[src/rtl/dds_pkg.sv]
// Shared types and default widths for the DDS chain.
// No logic; imported by the phase accumulator and the waveform-select stage.
package dds_pkg;

    typedef enum logic [1:0] {
        IDLE     = 2'd0,
        RUN      = 2'd1,
        STOPPING = 2'd2
    } dds_state_e;

    typedef enum logic [1:0] {
        WAVE_SIN = 2'd0,
        WAVE_TRI = 2'd1,
        WAVE_SAW = 2'd2,
        WAVE_SQU = 2'd3
    } wave_sel_e;

    localparam int ACC_BIT_DEF  = 32;
    localparam int ADDR_BIT_DEF = 12;
    localparam int CYC_BIT_DEF  = 16;

endpackage

[src/rtl/dds_cfg_stage.sv]
// Active/pending configuration registers; a word lands one edge after transfer, or at the
// next wrap when synced while running. cfg_ready_o drops only while a synced word waits.
module dds_cfg_stage
    import dds_pkg::*;
#(
    parameter int ACC_BIT  = ACC_BIT_DEF,
    parameter int ADDR_BIT = ADDR_BIT_DEF,
    parameter int CYC_BIT  = CYC_BIT_DEF
) (
    input  logic                sclk,
    input  logic                rst,
    input  logic                cfg_valid_i,
    output logic                cfg_ready_o,
    input  logic [ACC_BIT-1:0]  cfg_fword_i,
    input  logic [ADDR_BIT-1:0] cfg_poff_i,
    input  logic [CYC_BIT-1:0]  cfg_ncyc_i,
    input  logic                cfg_sync_i,
    input  dds_state_e          state_i,
    input  logic                wrap_i,
    input  logic                fword_zero_i,
    output logic [ACC_BIT-1:0]  fword_o,
    output logic [ADDR_BIT-1:0] poff_o,
    output logic [CYC_BIT-1:0]  ncyc_o
);

    logic [ACC_BIT-1:0]  fword_q, fword_d, pfword_q, pfword_d;
    logic [ADDR_BIT-1:0] poff_q, poff_d, ppoff_q, ppoff_d;
    logic [CYC_BIT-1:0]  ncyc_q, ncyc_d, pncyc_q, pncyc_d;
    logic                pend_q, pend_d;
    logic                running;
    logic                take;

    assign running     = (state_i != IDLE);
    assign take        = cfg_valid_i & ~pend_q;
    assign cfg_ready_o = ~pend_q;

    always_comb begin
        fword_d  = fword_q;
        poff_d   = poff_q;
        ncyc_d   = ncyc_q;
        pfword_d = pfword_q;
        ppoff_d  = ppoff_q;
        pncyc_d  = pncyc_q;
        pend_d   = pend_q;
        // A stalled accumulator (fword 0) never wraps, so a waiting word is released at once.
        if (pend_q && (wrap_i || fword_zero_i || !running)) begin
            fword_d = pfword_q;
            poff_d  = ppoff_q;
            ncyc_d  = pncyc_q;
            pend_d  = 1'b0;
        end
        if (take) begin
            if (running && cfg_sync_i) begin
                pfword_d = cfg_fword_i;
                ppoff_d  = cfg_poff_i;
                pncyc_d  = cfg_ncyc_i;
                pend_d   = 1'b1;
            end else begin
                fword_d = cfg_fword_i;
                poff_d  = cfg_poff_i;
                ncyc_d  = cfg_ncyc_i;
            end
        end
    end

    always_ff @(posedge sclk) begin
        if (rst) begin
            fword_q  <= '0;
            poff_q   <= '0;
            ncyc_q   <= '0;
            pfword_q <= '0;
            ppoff_q  <= '0;
            pncyc_q  <= '0;
            pend_q   <= 1'b0;
        end else begin
            fword_q  <= fword_d;
            poff_q   <= poff_d;
            ncyc_q   <= ncyc_d;
            pfword_q <= pfword_d;
            ppoff_q  <= ppoff_d;
            pncyc_q  <= pncyc_d;
            pend_q   <= pend_d;
        end
    end

    assign fword_o = fword_q;
    assign poff_o  = poff_q;
    assign ncyc_o  = ncyc_q;

endmodule

[src/rtl/dds_phase_acc.sv]
// DDS phase accumulator: ROM address/enable one cycle after each accumulator step,
// continuous or N-period burst; no backpressure, the ROM consumes every enabled cycle.
module dds_phase_acc
    import dds_pkg::*;
#(
    parameter int ACC_BIT  = ACC_BIT_DEF,
    parameter int ADDR_BIT = ADDR_BIT_DEF,
    parameter int CYC_BIT  = CYC_BIT_DEF
) (
    input  logic                sclk,
    input  logic                rst,
    input  logic                start,
    input  logic                stop,
    input  logic                cfg_valid,
    output logic                cfg_ready,
    input  logic [ACC_BIT-1:0]  cfg_fword,
    input  logic [ADDR_BIT-1:0] cfg_poff,
    input  logic [CYC_BIT-1:0]  cfg_ncyc,
    input  logic                cfg_sync,
    output logic [ADDR_BIT-1:0] addr,
    output logic                en,
    output logic                wrap,
    output logic                busy,
    output logic                done
);

    dds_state_e          state_q, state_d;
    logic [ACC_BIT-1:0]  acc_q, acc_d;
    logic [CYC_BIT-1:0]  cnt_q, cnt_d;
    logic [ADDR_BIT-1:0] addr_q, addr_d;
    logic                en_q, en_d, wrap_q, wrap_d, done_q, done_d;

    logic [ACC_BIT-1:0]  act_fword;
    logic [ADDR_BIT-1:0] act_poff;
    logic [CYC_BIT-1:0]  act_ncyc;

    logic [ACC_BIT:0]    sum;
    logic                carry;
    logic [ACC_BIT-1:0]  acc_step;
    logic [ADDR_BIT-1:0] addr_step;
    logic                fword_zero;
    logic                burst;
    logic                cnt_hit;
    logic                step_carry;
    logic                terminate;

    assign sum        = {1'b0, acc_q} + {1'b0, act_fword};
    assign carry      = sum[ACC_BIT];
    assign acc_step   = sum[ACC_BIT-1:0];
    assign addr_step  = acc_step[ACC_BIT-1 -: ADDR_BIT] + act_poff;
    assign fword_zero = (act_fword == '0);
    assign burst      = (act_ncyc != '0);
    assign step_carry = carry & (state_q != IDLE);
    // Compare one bit wider so a freshly shrunk ncyc below the count still ends the burst.
    assign cnt_hit    = burst && (({1'b0, cnt_q} + (CYC_BIT+1)'(1)) >= {1'b0, act_ncyc});

    dds_cfg_stage #(
        .ACC_BIT  (ACC_BIT),
        .ADDR_BIT (ADDR_BIT),
        .CYC_BIT  (CYC_BIT)
    ) u_cfg (
        .sclk         (sclk),
        .rst          (rst),
        .cfg_valid_i  (cfg_valid),
        .cfg_ready_o  (cfg_ready),
        .cfg_fword_i  (cfg_fword),
        .cfg_poff_i   (cfg_poff),
        .cfg_ncyc_i   (cfg_ncyc),
        .cfg_sync_i   (cfg_sync),
        .state_i      (state_q),
        .wrap_i       (step_carry),
        .fword_zero_i (fword_zero),
        .fword_o      (act_fword),
        .poff_o       (act_poff),
        .ncyc_o       (act_ncyc)
    );

    always_comb begin
        state_d   = state_q;
        acc_d     = acc_q;
        cnt_d     = cnt_q;
        addr_d    = addr_q;
        en_d      = en_q;
        wrap_d    = 1'b0;
        done_d    = 1'b0;
        terminate = 1'b0;
        case (state_q)
            IDLE: begin
                en_d = 1'b0;
                if (start) begin
                    state_d = RUN;
                    acc_d   = '0;
                    cnt_d   = '0;
                    addr_d  = act_poff;
                    en_d    = 1'b1;
                end
            end
            RUN, STOPPING: begin
                if (state_q == STOPPING) begin
                    terminate = carry | fword_zero;
                end else begin
                    terminate = (carry & (stop | cnt_hit)) | (fword_zero & (stop | burst));
                end
                acc_d  = acc_step;
                wrap_d = carry;
                if (carry) begin
                    cnt_d = cnt_q + CYC_BIT'(1);
                end
                if (terminate) begin
                    state_d = IDLE;
                    en_d    = 1'b0;
                    done_d  = 1'b1;
                end else begin
                    addr_d = addr_step;
                    en_d   = 1'b1;
                    if (state_q == RUN && stop) begin
                        state_d = STOPPING;
                    end
                end
            end
            default: begin
                state_d = IDLE;
                en_d    = 1'b0;
            end
        endcase
    end

    always_ff @(posedge sclk) begin
        if (rst) begin
            state_q <= IDLE;
            acc_q   <= '0;
            cnt_q   <= '0;
            addr_q  <= '0;
            en_q    <= 1'b0;
            wrap_q  <= 1'b0;
            done_q  <= 1'b0;
        end else begin
            state_q <= state_d;
            acc_q   <= acc_d;
            cnt_q   <= cnt_d;
            addr_q  <= addr_d;
            en_q    <= en_d;
            wrap_q  <= wrap_d;
            done_q  <= done_d;
        end
    end

    assign addr = addr_q;
    assign en   = en_q;
    assign wrap = wrap_q;
    assign busy = (state_q != IDLE);
    assign done = done_q;

endmodule

[config.mk]
export PLATFORM = ihp-sg13g2
export DESIGN_NAME = dds_phase_acc
export DESIGN_NICKNAME = d
export VERILOG_FILES = /design/src/rtl/dds_pkg.sv /design/src/rtl/dds_cfg_stage.sv /design/src/rtl/dds_phase_acc.sv
export SDC_FILE = /design/constraint.sdc
export NUM_CORES = 1
export LEC_CHECK = 0
export BUFFER_PORTS_ARGS = -buffer_cell sg13g2_buf_2
export CAP_MARGIN = 0
export CORE_ASPECT_RATIO = 0.6
export CORE_MARGIN = 20
export CORE_UTILIZATION = 40
export CTS_CLUSTER_SIZE = 5
export DETAILED_ROUTE_END_ITERATION = 16
export HOLD_SLACK_MARGIN = 0.15
export PLACE_DENSITY_LB_ADDON = 0.05
export SLEW_MARGIN = 40
export SYNTH_ARGS = -nofsm -noshare
export SYNTH_HDL_FRONTEND = slang
export SYNTH_SLANG_ARGS = --single-unit
[constraint.sdc]
create_clock -name sclk -period 2.65 [get_ports sclk]
set_input_delay 0.795 -clock sclk [delete_from_list [all_inputs] [get_ports sclk]]
set_output_delay 0.795 -clock sclk [all_outputs]
set_load 0.05 [all_outputs]
==> results of run 1 <==
synthesized netlist by cell type, types with 3 or more instances:
cell type / number / area, um2
buf_1: 116 / 842
nor3_1: 29 / 263
nand2_1: 259 / 1880
a22oi_1: 94 / 1020
nand3_1: 30 / 272
nor4_1: 22 / 240
nor4_2: 6 / 131
dfrbpq_1: 186 / 9110
inv_1: 41 / 223
nand3b_1: 12 / 152
or3_1: 10 / 127
nor2_1: 114 / 827
and4_1: 6 / 87.1
a21o_1: 24 / 305
and3_1: 14 / 178
nor2b_1: 16 / 145
buf_2: 22 / 200
o21ai_1: 94 / 853
a21oi_1: 210 / 1910
nor3_2: 3 / 49.0
nand2b_1: 13 / 118
and2_1: 33 / 299
nand4_1: 23 / 250
or2_1: 26 / 236
or4_1: 9 / 131
a221oi_1: 20 / 290
buf_4: 10 / 145
xor2_1: 24 / 348
xnor2_1: 41 / 595
mux2_1: 3 / 54.4
buf_8: 7 / 165
layer usage:
layer | vias to the layer above | GRT usage | part of all wire
Metal3 | 184 | 0.186 | 0.54
Metal5 | - | 0 | 0.00045
Metal4 | 8 | 0.000404 | 0.017
Metal2 | 5449 | 0.182 | 0.44
Metal1 | 6460 | - | -
logic make-up after synthesis:
group | after synthesis | synth area share
simple gates | 626 | 0.251
flops | 186 | 0.425
xor+xnor | 65 | 0.0440
compound gates | 442 | 0.204
other cells | 1 | 0.000338
mux | 3 | 0.00254
buf+inv | 196 | 0.0734
through the flow:
step	hold slack (ns)	instance area, um2	power (mW)	util	std cells
final	0.290	29700	8.83	0.572	2141
after global routing	0.308	29700	9.10	0.572	2141
after CTS	0.295	28500	8.77	0.550	2112
after detailed placement	0.288	25300	4.92	0.487	1990
after global placement	0.285	25300	4.91	0.487	1990
after floorplan	0.278	22800	4.55	-	1704
worst max-delay path: cells and delay by family (launching register included):
kind	cells	cell delay, ns
and+or+nand+nor	10	1.16
AOI/OAI and AO/OA	6	0.80
buffers and inverters	6	0.68
DFF	1	0.19
final cells by class:
| cell class | instances | area [um2] | area share |
|---|---|---|---|
| sequential | 186 | 9140 | 0.308 |
| timing repair buffer | 537 | 5360 | 0.180 |
| clock inverter | 6 | 32.7 | 0.00110 |
| tie | 186 | 1350 | 0.0454 |
| inverter | 41 | 223 | 0.00751 |
| multi-input combinational | 1136 | 11400 | 0.383 |
| clock buffer | 49 | 2220 | 0.0748 |
worst paths after layout:
path | from | end | cells after the start
max reg2reg | cnt_q[2] | addr[11] | 22
max | cnt_q[2] | addr[11] | 22
min reg2reg | addr[1] | addr[1] | 2
min | addr[1] | addr[1] | 2
sequential cells by signal (all words and copies together), names as in the netlist:
signal,flops
acc_q,32
addr,12
cnt_q,16
done,1
en,1
state_q,2
u_cfg.fword_o,32
u_cfg.ncyc_o,16
u_cfg.pend_q,1
u_cfg.pfword_q,32
u_cfg.pncyc_q,16
u_cfg.poff_o,12
u_cfg.ppoff_q,12
wrap,1
power by group through the flow:
stage                     Sequential [mW]  Clock [mW]  Combinational, mW
after floorplan                      4.04           0              0.512
after global placement               4.06           0              0.845
after detailed placement             4.06           0              0.852
after CTS                            4.04        3.81              0.912
after global routing                 4.05        3.93               1.12
final                                4.04        3.77               1.01
what timing repair did:
item                                   in CTS  in global routing
endpoints found under the hold margin       0                  0
gates resized for setup                   102                136
setup endpoints to repair                  92                 93
setup buffers                              71                 38
pin swaps                                  94                110
gates cloned                                0                  0
==> summary.md, run 1 <==
| Metric | Value |
|---|---|
| Net load switching power | `1.74 mW` |
| Worst EP arrival | `~3.1 ns` |
| Die height | `219 um` |
| Die width | `339 um` |
| Hold buffers post-CTS | `0` |
| CTS tree | `built` |
| Number of placed I/O pins | `83` |
| Clock Skews | `0.0129 ns` |
| CTS Buf Count | `49` |
| Initial antenna violation count | `0` |
| Worst Slack Setup Final | `-0.293 ns` |
| Status | `finished, violations left` |
| DR vias | `12,100` |
| First drt pass iteration count | `4` |
| WL Metal3 | `28,700 um` |
| Final wirelength | `53,400 um` |
| Reg2reg setup slack | `-0.29 ns` |
| Inserted tap cell count | `0` |
| First-pass GRT wire length | `81,500 um` |
| Commonest cells after routing, fill and taps aside | `buf_1 (341), nand2_1 (206), tiehi (186)` |
| Clk pwr share | `0.427` |
| Tmin final | `2.94 ns` |
| Crit-path cells | `nand3_1 > buf_8 > nor3_2 > buf_2 > nor2_2 > a221oi_1 > nand3_1 > nand4_1 > nand4_1 > buf_1 > buf_1 > a22oi_1 > nor3_1 > or4_1 > a221oi_1 > o21ai_1 > a221oi_1 > buf_2 > buf_4 > nand4_1 > a21oi_1 > nor4_2` |
| Syn-to-layout area delta | `38.4%` |
| Max incr delay on CP | `0.22 ns` |
| Clock Latency Late Sink | `0.30 ns` |
| Failing checks | `max-fanout violations, negative setup slack` |
| # rows | `46` |
| Post-synthesis cell count | `approximately 1,500` |
| Setup tns final | `-5.76 ns` |
| CP max FO | `7` |
| Critical Path Start Type | `flop` |
| Seq/Total Area, Yosys | `0.425` |
| Max Fclk | `between 300 and 400 MHz` |
| Ys flop type | `dfrbpq_1` |
| DRC | `0` |
| Commonest non-fill, non-tap cell in the layout | `buf_1` |
| CP Capture Type | `flop` |
| Pins over their fanout limit | `1` |
| CTS H-Tree Depth | `5` |
| CP Class | `flop to flop` |
| Die area | `74,400 um2` |
| Wire length on Metal4 | `just over 900 um` |
| Antenna viol nets, final | `0` |
| Slew Viols, Final | `0` |
| Clock root buffer master | `buf_16` |
| Final net count | `between 2,000 and 2,500` |
| Comb pwr share | `0.115` |
| Max-cap violation count | `0` |
| Diodes inserted | `0` |
| Number of synthesis warnings | `1` |
| Worst path slowest cell | `or4_1` |
| Routability cong. | `0.517` |
| Switch share | `0.197` |
| GRT overflow | `0` |
| Internal power | `between 7 and 8 mW` |
| Cell variety after synth | `33` |
| Layout cell share with drive strength beyond 1 | `0.187` |
| Synth Area per Inst | `roughly 14 um2` |
| Starting Density | `0.413` |
| Flop pwr share | `0.458` |
| First DRT Iteration DRCs | `473` |
| Seq cells post-synth | `around 190` |
| I/O Buffers | `82` |
| Slew margin rel. | `0.777` |
| RSZ-0062 raised after global routing | `true` |
| Fin. Hold Viols | `0` |
| Worst vdd ir | `10.6 mV` |
| Critical Path RT | `between 2 and 3 ns` |
| Placement Setup Slack | `-0.318 ns` |
| Leakage | `1570 nW` |
| # setup viols final | `80` |
| Pwr/cell area | `297 nW/um2` |
| DR vias/cell | `5.65` |
| Total global-route track usage | `0.0926` |
| Hold Path Class | `flop to flop` |
| Fillers | `slightly below 3,000` |
| Vias in the first global route | `12,600` |
| HPWL Detailed | `about 41,000 um` |
| Clk sinks | `186` |
| DR WL/cell | `24.9 um` |
| Reg clk slew, reported paths | `0.02 ns` |
| WL Metal2 | `23,700 um` |
| CORE AREA | `51,900 um2` |
| Area of the mapped netlist | `about 21,000 um2` |
| Largest net degree at the start of global routing | `17` |
| Final period utilization | `1.11` |
| CTS max path bufs | `3` |
| Slew of the pin with the lowest slew margin | `0.559 ns` |
Power figures use the tool's default switching activity.
==> inputs of run 2 (changes only) <==
--- a/config.mk
+++ b/config.mk
@@ -5,6 +5,7 @@
 export SDC_FILE = /design/constraint.sdc
 export NUM_CORES = 1
 export LEC_CHECK = 0
+export ABC_AREA = 1
 export BUFFER_PORTS_ARGS = -buffer_cell sg13g2_buf_2
 export CAP_MARGIN = 0
 export CORE_ASPECT_RATIO = 0.6
==> summary.md, run 2 <==
| Metric | Value |
|---|---|
| Reg2reg setup slack | `-0.63 ns (-0.34 ns)` |
| Area of the mapped netlist | `20,200 um2 (-5.8%)` |
| Pwr/cell area | `392 nW/um2 (+32%)` |
| Post-synthesis cell count | `1,535 (+1.1%)` |
| HPWL Detailed | `34,600 um (-16%)` |
| Slew margin rel. | `0.844 (+0.0675)` |
| First-pass GRT wire length | `69,400 um (-15%)` |
| DR vias | `10,800 (-11%)` |
| Max-cap violation count | `0 (unchanged)` |
| Commonest cells post-synth | `nor2_1 (289), inv_1 (227), nand2_1 (204), dfrbpq_1 (186), o21ai_1 (156)` |
| Max Fclk | `305 MHz (-10%)` |
| Number of placed I/O pins | `83 (unchanged)` |
| Cell variety after synth | `31 (-6.1%)` |
| Tmin final | `3.28 ns (+0.339 ns)` |
| Worst vdd ir | `11.3 mV (+6.1%)` |
| Fin. Hold Viols | `0 (unchanged)` |
| Worst Slack Setup Final | `-0.632 ns (-0.339 ns)` |
| Seq cells post-synth | `186 (unchanged)` |
| Vias in the first global route | `11,400 (-9.7%)` |
| First DRT Iteration DRCs | `317 (-33%)` |
| Final net count | `2,208 (+0.23%)` |
| CTS H-Tree Depth | `5 (unchanged)` |
| Count leader, synth | `nor2_1` |
| Failing checks | `max-fanout violations, negative setup slack` |
| RSZ-0062 raised after global routing | `true` |
| Synth area leader | `dfrbpq_1` |
| Seq/Total Area, Yosys | `0.451 (+0.0260)` |
| First drt pass iteration count | `4 (unchanged)` |
| # setup viols final | `96 (+20%)` |
| Number of synthesis warnings | `1 (unchanged)` |
| Placement Setup Slack | `-0.660 ns (-0.342 ns)` |
| CP max FO | `4 (-3)` |
| Fillers | `2,845 (-1.9%)` |
| I/O Buffers | `82 (unchanged)` |
| Initial antenna violation count | `0 (unchanged)` |
| Commonest cells after routing, fill and taps aside | `buf_1 (299), inv_1 (232), tiehi (186)` |
| Reg clk slew, reported paths | `0.02 ns (about the same)` |
| Die height | `214 um (-2.4%)` |
| Syn-to-layout area delta | `39.1%` |
| Synth top area cells | `dfrbpq_1 (45%), nor2_1 (10%), nand2_1 (7.3%), o21ai_1 (7.0%), a21oi_1 (6.5%)` |
| CORE AREA | `49,300 um2 (-5.0%)` |
| DR WL/cell | `20.8 um (-16%)` |
| Synth Area per Inst | `13.2 um2 (-6.8%)` |
| Synth top area share | `0.451 (+0.0260)` |
| CTS Buf Count | `49 (unchanged)` |
| Inserted tap cell count | `0 (unchanged)` |
| Fin util | `0.570 (-0.00193)` |
| Hold Path Class | `flop to flop` |
| Final period utilization | `1.24 (+0.128)` |
| GRT overflow | `0 (unchanged)` |
| Clk sinks | `186 (unchanged)` |
| Leakage | `1490 nW (-5.1%)` |
| Slew of the pin with the lowest slew margin | `0.390 ns (-0.169 ns)` |
| Total global-route track usage | `0.0834 (-0.00923)` |
| DR vias/cell | `5.02 (-11%)` |
| Die area | `70,700 um2 (-4.9%)` |
| Worst EP arrival | `3.44 ns (+0.32 ns)` |
| CTS max path bufs | `3 (unchanged)` |
| CP Class | `flop to flop` |
| Die width | `330 um (-2.6%)` |
| Antenna viol nets, final | `0 (unchanged)` |
| Slew Viols, Final | `0 (unchanged)` |
| Max incr delay on CP | `0.18 ns (-0.04 ns)` |
| Crit-path leading delay family | `simple AND/OR/NAND/NOR gates` |
| Worst path slowest cell | `dfrbpq_2` |
| DRC | `0 (unchanged)` |
| Final wirelength | `44,800 um (-16%)` |
| Critical Path RT | `2.81 ns (about the same)` |
| Worst Path Buf+Inv | `3 (-3)` |
| # rows | `45 (-2.2%)` |
| Starting Density | `0.410 (-0.00335)` |
| Largest net degree at the start of global routing | `17 (unchanged)` |
| Layout cell share with drive strength beyond 1 | `0.197 (+0.0102)` |
| Ys flop type | `dfrbpq_1` |
| Pins over their fanout limit | `1 (unchanged)` |
| Routability cong. | `0.481 (-7.0%)` |
| CP Capture Type | `flop` |
| Critical Path Start Type | `flop` |
| Commonest non-fill, non-tap cell in the layout | `buf_1` |
| CTS tree | `built` |
| Diodes inserted | `0 (unchanged)` |
| Clock Latency Late Sink | `0.30 ns (about the same)` |
| Status | `finished, violations left` |
| Clock root buffer master | `buf_16` |
| Clock Skews | `0.00807 ns (-0.00481 ns)` |
| Crit path top cell by count | `nand2_2` |
## run 2: cell count changes after synthesis, sizes merged, moves of 62 or more
cell | before | now
o21ai | 94 | 156
nor2 | 115 | 313
buf | 155 | 65
a22oi | 94 | 15
inv | 41 | 231
a21oi | 210 | 147
## run 2: cell families (layout without fill, tap and decap cells)
family | after synthesis | count (layout) | synth area share
AOI/OAI and AO/OA | 320 | 320 | 0.145
buffers and inverters | 297 | 724 | 0.104
xor gates and xnor gates | 31 | 31 | 0.0222
DFF | 186 | 186 | 0.451
other | 1 | 186 | 0.000359
and+or+nand+nor | 700 | 700 | 0.277
## run 2: tightest hold or removal path: cells and delay by family, from the launching register on
kind,cells,cell delay [ns]
AOI/OAI and AO/OA,1,0.05
DFF,1,0.16
buffers and inverters,1,0.04
## run 2: where the power goes
part	internal, mW	total [mW]	switching [mW]
clock	2.69	3.76	1.07
combinational	1.17	2.75	1.57
sequential	4.38	4.53	0.149
## run 2: through the flow
step	instances	area [um2]	total power [mW]	hold WS, ns	setup TNS [ns]
after floorplan	1720	21600	5.99	0.269	-6.37
after global placement	2030	24100	6.78	0.282	-44.63
after detailed placement	2030	24100	6.80	0.284	-48.87
after CTS	2138	26900	10.6	0.290	-45.53
after global routing	2147	28100	11.5	0.306	-80.34
final	2147	28100	11.0	0.287	-52.25
## run 2: final cells by class
| class | count | area (um2) | area share |
|---|---|---|---|
| clock buffers | 50 | 2230 | 0.0793 |
| flip-flops and latches | 186 | 9120 | 0.324 |
| multi-input cells | 1051 | 9700 | 0.345 |
| clock inverters | 6 | 32.7 | 0.00116 |
| inverters | 231 | 1280 | 0.0455 |
| repair buffers | 437 | 4420 | 0.157 |
| tie cells | 186 | 1350 | 0.0480 |
## run 2: routing by layer
layer   up-vias  track usage  routed length (um)
Metal5        -            0                   0
Metal4        0     0.000672                 515
Metal3       81        0.160               22300
Metal2     4679        0.173               21900
Metal1     6028            -                   -
## run 2: repair_timing
item                       CTS  global route
setup endpoints to repair   96           102
gates resized for setup     35           194
setup buffers               52            36
hold buffers                 0             0
pin swaps                   21            94
## run 2: worst paths after layout
check,end,cells after the start,startpoint
max,u_cfg.fword_o[1],37,acc_q[0]
min,u_cfg.pfword_q[17],2,u_cfg.pfword_q[17]
max reg2reg,u_cfg.fword_o[1],37,acc_q[0]
min reg2reg,u_cfg.pfword_q[17],2,u_cfg.pfword_q[17]
==> inputs of run 3 (changes only) <==
--- a/config.mk
+++ b/config.mk
@@ -9,7 +9,6 @@
 export BUFFER_PORTS_ARGS = -buffer_cell sg13g2_buf_2
 export CAP_MARGIN = 0
 export CORE_ASPECT_RATIO = 0.6
-export CORE_MARGIN = 20
 export CORE_UTILIZATION = 40
 export CTS_CLUSTER_SIZE = 5
 export DETAILED_ROUTE_END_ITERATION = 16
==> summary.md, run 3 (same netlist as run 2, synthesis figures left out) <==
| Metric | Value |
|---|---|
| WL Metal3 | `22,800 um (+2.2%)` |
| Worst vdd ir | `6.90 mV (-39%)` |
| Worst Slack Setup Final | `-0.829 ns (-0.197 ns)` |
| Crit path top cell by count | `nand2_2` |
| # setup viols final | `98 (+2.1%)` |
| Crit-path leading delay family | `simple AND/OR/NAND/NOR gates` |
| Initial antenna violation count | `0 (unchanged)` |
| Max-cap violation count | `0 (unchanged)` |
| Total global-route track usage | `0.0942 (+0.0108)` |
| CTS H-Tree Depth | `5 (unchanged)` |
| DR WL/cell | `21.6 um (+3.5%)` |
| Inserted tap cell count | `0 (unchanged)` |
| Slew margin rel. | `0.885 (+0.0411)` |
| GRT overflow | `0 (unchanged)` |
| RSZ-0062 raised after global routing | `true` |
| Wire length on Metal4 | `1280 um (+150%)` |
| HPWL Detailed | `35,000 um (+1.3%)` |
| Worst EP arrival | `3.65 ns (+0.21 ns)` |
| CTS max path bufs | `3 (unchanged)` |
| Pins over their fanout limit | `1 (unchanged)` |
| CORE AREA | `49,300 um2 (unchanged)` |
| Fin util | `0.577 (+0.00703)` |
| Die height | `209 um (-2.3%)` |
| Max incr delay on CP | `0.20 ns (+0.02 ns)` |
| Final period utilization | `1.31 (+0.0744)` |
| Pwr/cell area | `392 nW/um2 (-0.19%)` |
| Slew of the pin with the lowest slew margin | `0.287 ns (-0.103 ns)` |
| Commonest cells after routing, fill and taps aside | `buf_1 (353), inv_1 (230), nor2_1 (227)` |
| Clock root buffer master | `buf_16` |
| Die area | `68,000 um2 (-3.8%)` |
| Hold Path Class | `flop to flop` |
| Vias in the first global route | `12,100 (+6.1%)` |
| CP Capture Type | `flop` |
| Layout cell share with drive strength beyond 1 | `0.178 (-0.0192)` |
| Failing checks | `max-fanout violations, negative setup slack` |
| Final Cell Area | `28,500 um2 (+1.2%)` |
| Largest net degree at the start of global routing | `17 (unchanged)` |
| Die width | `325 um (-1.5%)` |
| CTS Buf Count | `49 (unchanged)` |
| Max Fclk | `287 MHz (-5.7%)` |
| Commonest non-fill, non-tap cell in the layout | `buf_1` |
| Clock Skews | `0.00563 ns (-0.00244 ns)` |
| First drt pass iteration count | `5 (+1)` |
| DR vias | `11,100 (+3.2%)` |
| WL Metal2 | `23,500 um (+7.1%)` |
| Reg clk slew, reported paths | `0.02 ns (about the same)` |
| CP Class | `flop to flop` |
| Leakage | `1460 nW (-1.9%)` |
| Number of placed I/O pins | `83 (unchanged)` |
| First-pass GRT wire length | `75,800 um (+9.3%)` |
| CP max FO | `7 (+3)` |
| I/O Buffers | `82 (unchanged)` |
| Max layer used | `Metal5` |
| Clock Latency Late Sink | `0.30 ns (about the same)` |
| Syn-to-layout area delta | `40.8%` |
| Placed Instances | `2,032 (+0.099%)` |
| CTS tree | `built` |
| Starting Density | `0.410 (unchanged)` |
| DR vias/cell | `5.05 (+0.44%)` |
| DRC | `0 (unchanged)` |
| Critical Path Start Type | `flop` |
| Fin. Hold Viols | `0 (unchanged)` |
| # rows | `45 (unchanged)` |
| Placement Cell Area | `24,000 um2 (-0.19%)` |
| Diodes inserted | `0 (unchanged)` |
| Worst Path Buf+Inv | `3 (unchanged)` |
| Tmin final | `3.48 ns (+0.197 ns)` |
| Routability cong. | `0.475 (-1.3%)` |
| Antenna viol nets, final | `0 (unchanged)` |
| Final wirelength | `47,600 um (+6.3%)` |
| Finished Layout Cells | `2,205 (+2.7%)` |
| Clk sinks | `186 (unchanged)` |
| Final net count | `2,266 (+2.6%)` |
| Status | `finished, violations left` |
| Critical Path RT | `2.82 ns (about the same)` |
| Slew Viols, Final | `0 (unchanged)` |
| Worst path slowest cell | `o21ai_1` |
| First DRT Iteration DRCs | `373 (+18%)` |
run 3: power breakdown:
part	total (mW)	switching, mW	internal [mW]
Combinational	2.84	1.61	1.23
Sequential	4.53	0.154	4.38
Clock	3.77	1.08	2.69
run 3: worst paths after layout:
check                          start                  to  slack, ns  depth (start not counted)
setup reg to reg            acc_q[1]     u_cfg.ncyc_o[3]      -0.83                         37
hold reg to reg   u_cfg.pfword_q[25]  u_cfg.pfword_q[25]       0.29                          2
hold / removal    u_cfg.pfword_q[25]  u_cfg.pfword_q[25]       0.29                          2
setup / recovery            acc_q[1]     u_cfg.ncyc_o[3]      -0.83                         37
run 3: layout make-up:
class                           instances  area (um2)
Clock buffer                           50        2230
Clock inverter                          6        32.7
Fill cell                            2866       20800
Inverter                              231        1290
Multi-Input combinational cell       1051        9590
Sequential cell                       186        9120
Tie cell                              186        1350
Timing Repair Buffer                  495        4870
run 3: per-stage QoR:
| step | setup TNS (ns) | setup slack [ns] | power (mW) | hold slack (ns) |
|---|---|---|---|---|
| final | -67.83 | -0.829 | 11.2 | 0.289 |
| after global routing | -97.16 | -1.10 | 11.6 | 0.308 |
| after CTS | -46.81 | -0.567 | 10.8 | 0.291 |
| after detailed placement | -46.64 | -0.589 | 6.80 | 0.285 |
| after global placement | -40.68 | -0.516 | 6.78 | 0.279 |
| after floorplan | -6.37 | -0.154 | 5.99 | 0.269 |
run 3: tightest hold or removal path, delay by kind of cell, from the launching register on:
| kind | cells | cell delay [ns] |
|---|---|---|
| DFF | 1 | 0.16 |
| AOI/OAI and AO/OA | 1 | 0.05 |
| buffers and inverters | 1 | 0.04 |
run 3: layer usage:
layer / global-route usage / vias up
Metal1: - / 6157
Metal4: 0.00670 / 4
Metal5: 0 / -
Metal2: 0.207 / 4799
Metal3: 0.167 / 168
run 3: timing repair:
action,4_1_cts,5_1_grt
endpoints found under the setup margin,96,105
pin swaps,28,76
setup buffers,204,28
hold buffers,0,0
resized for setup,63,136
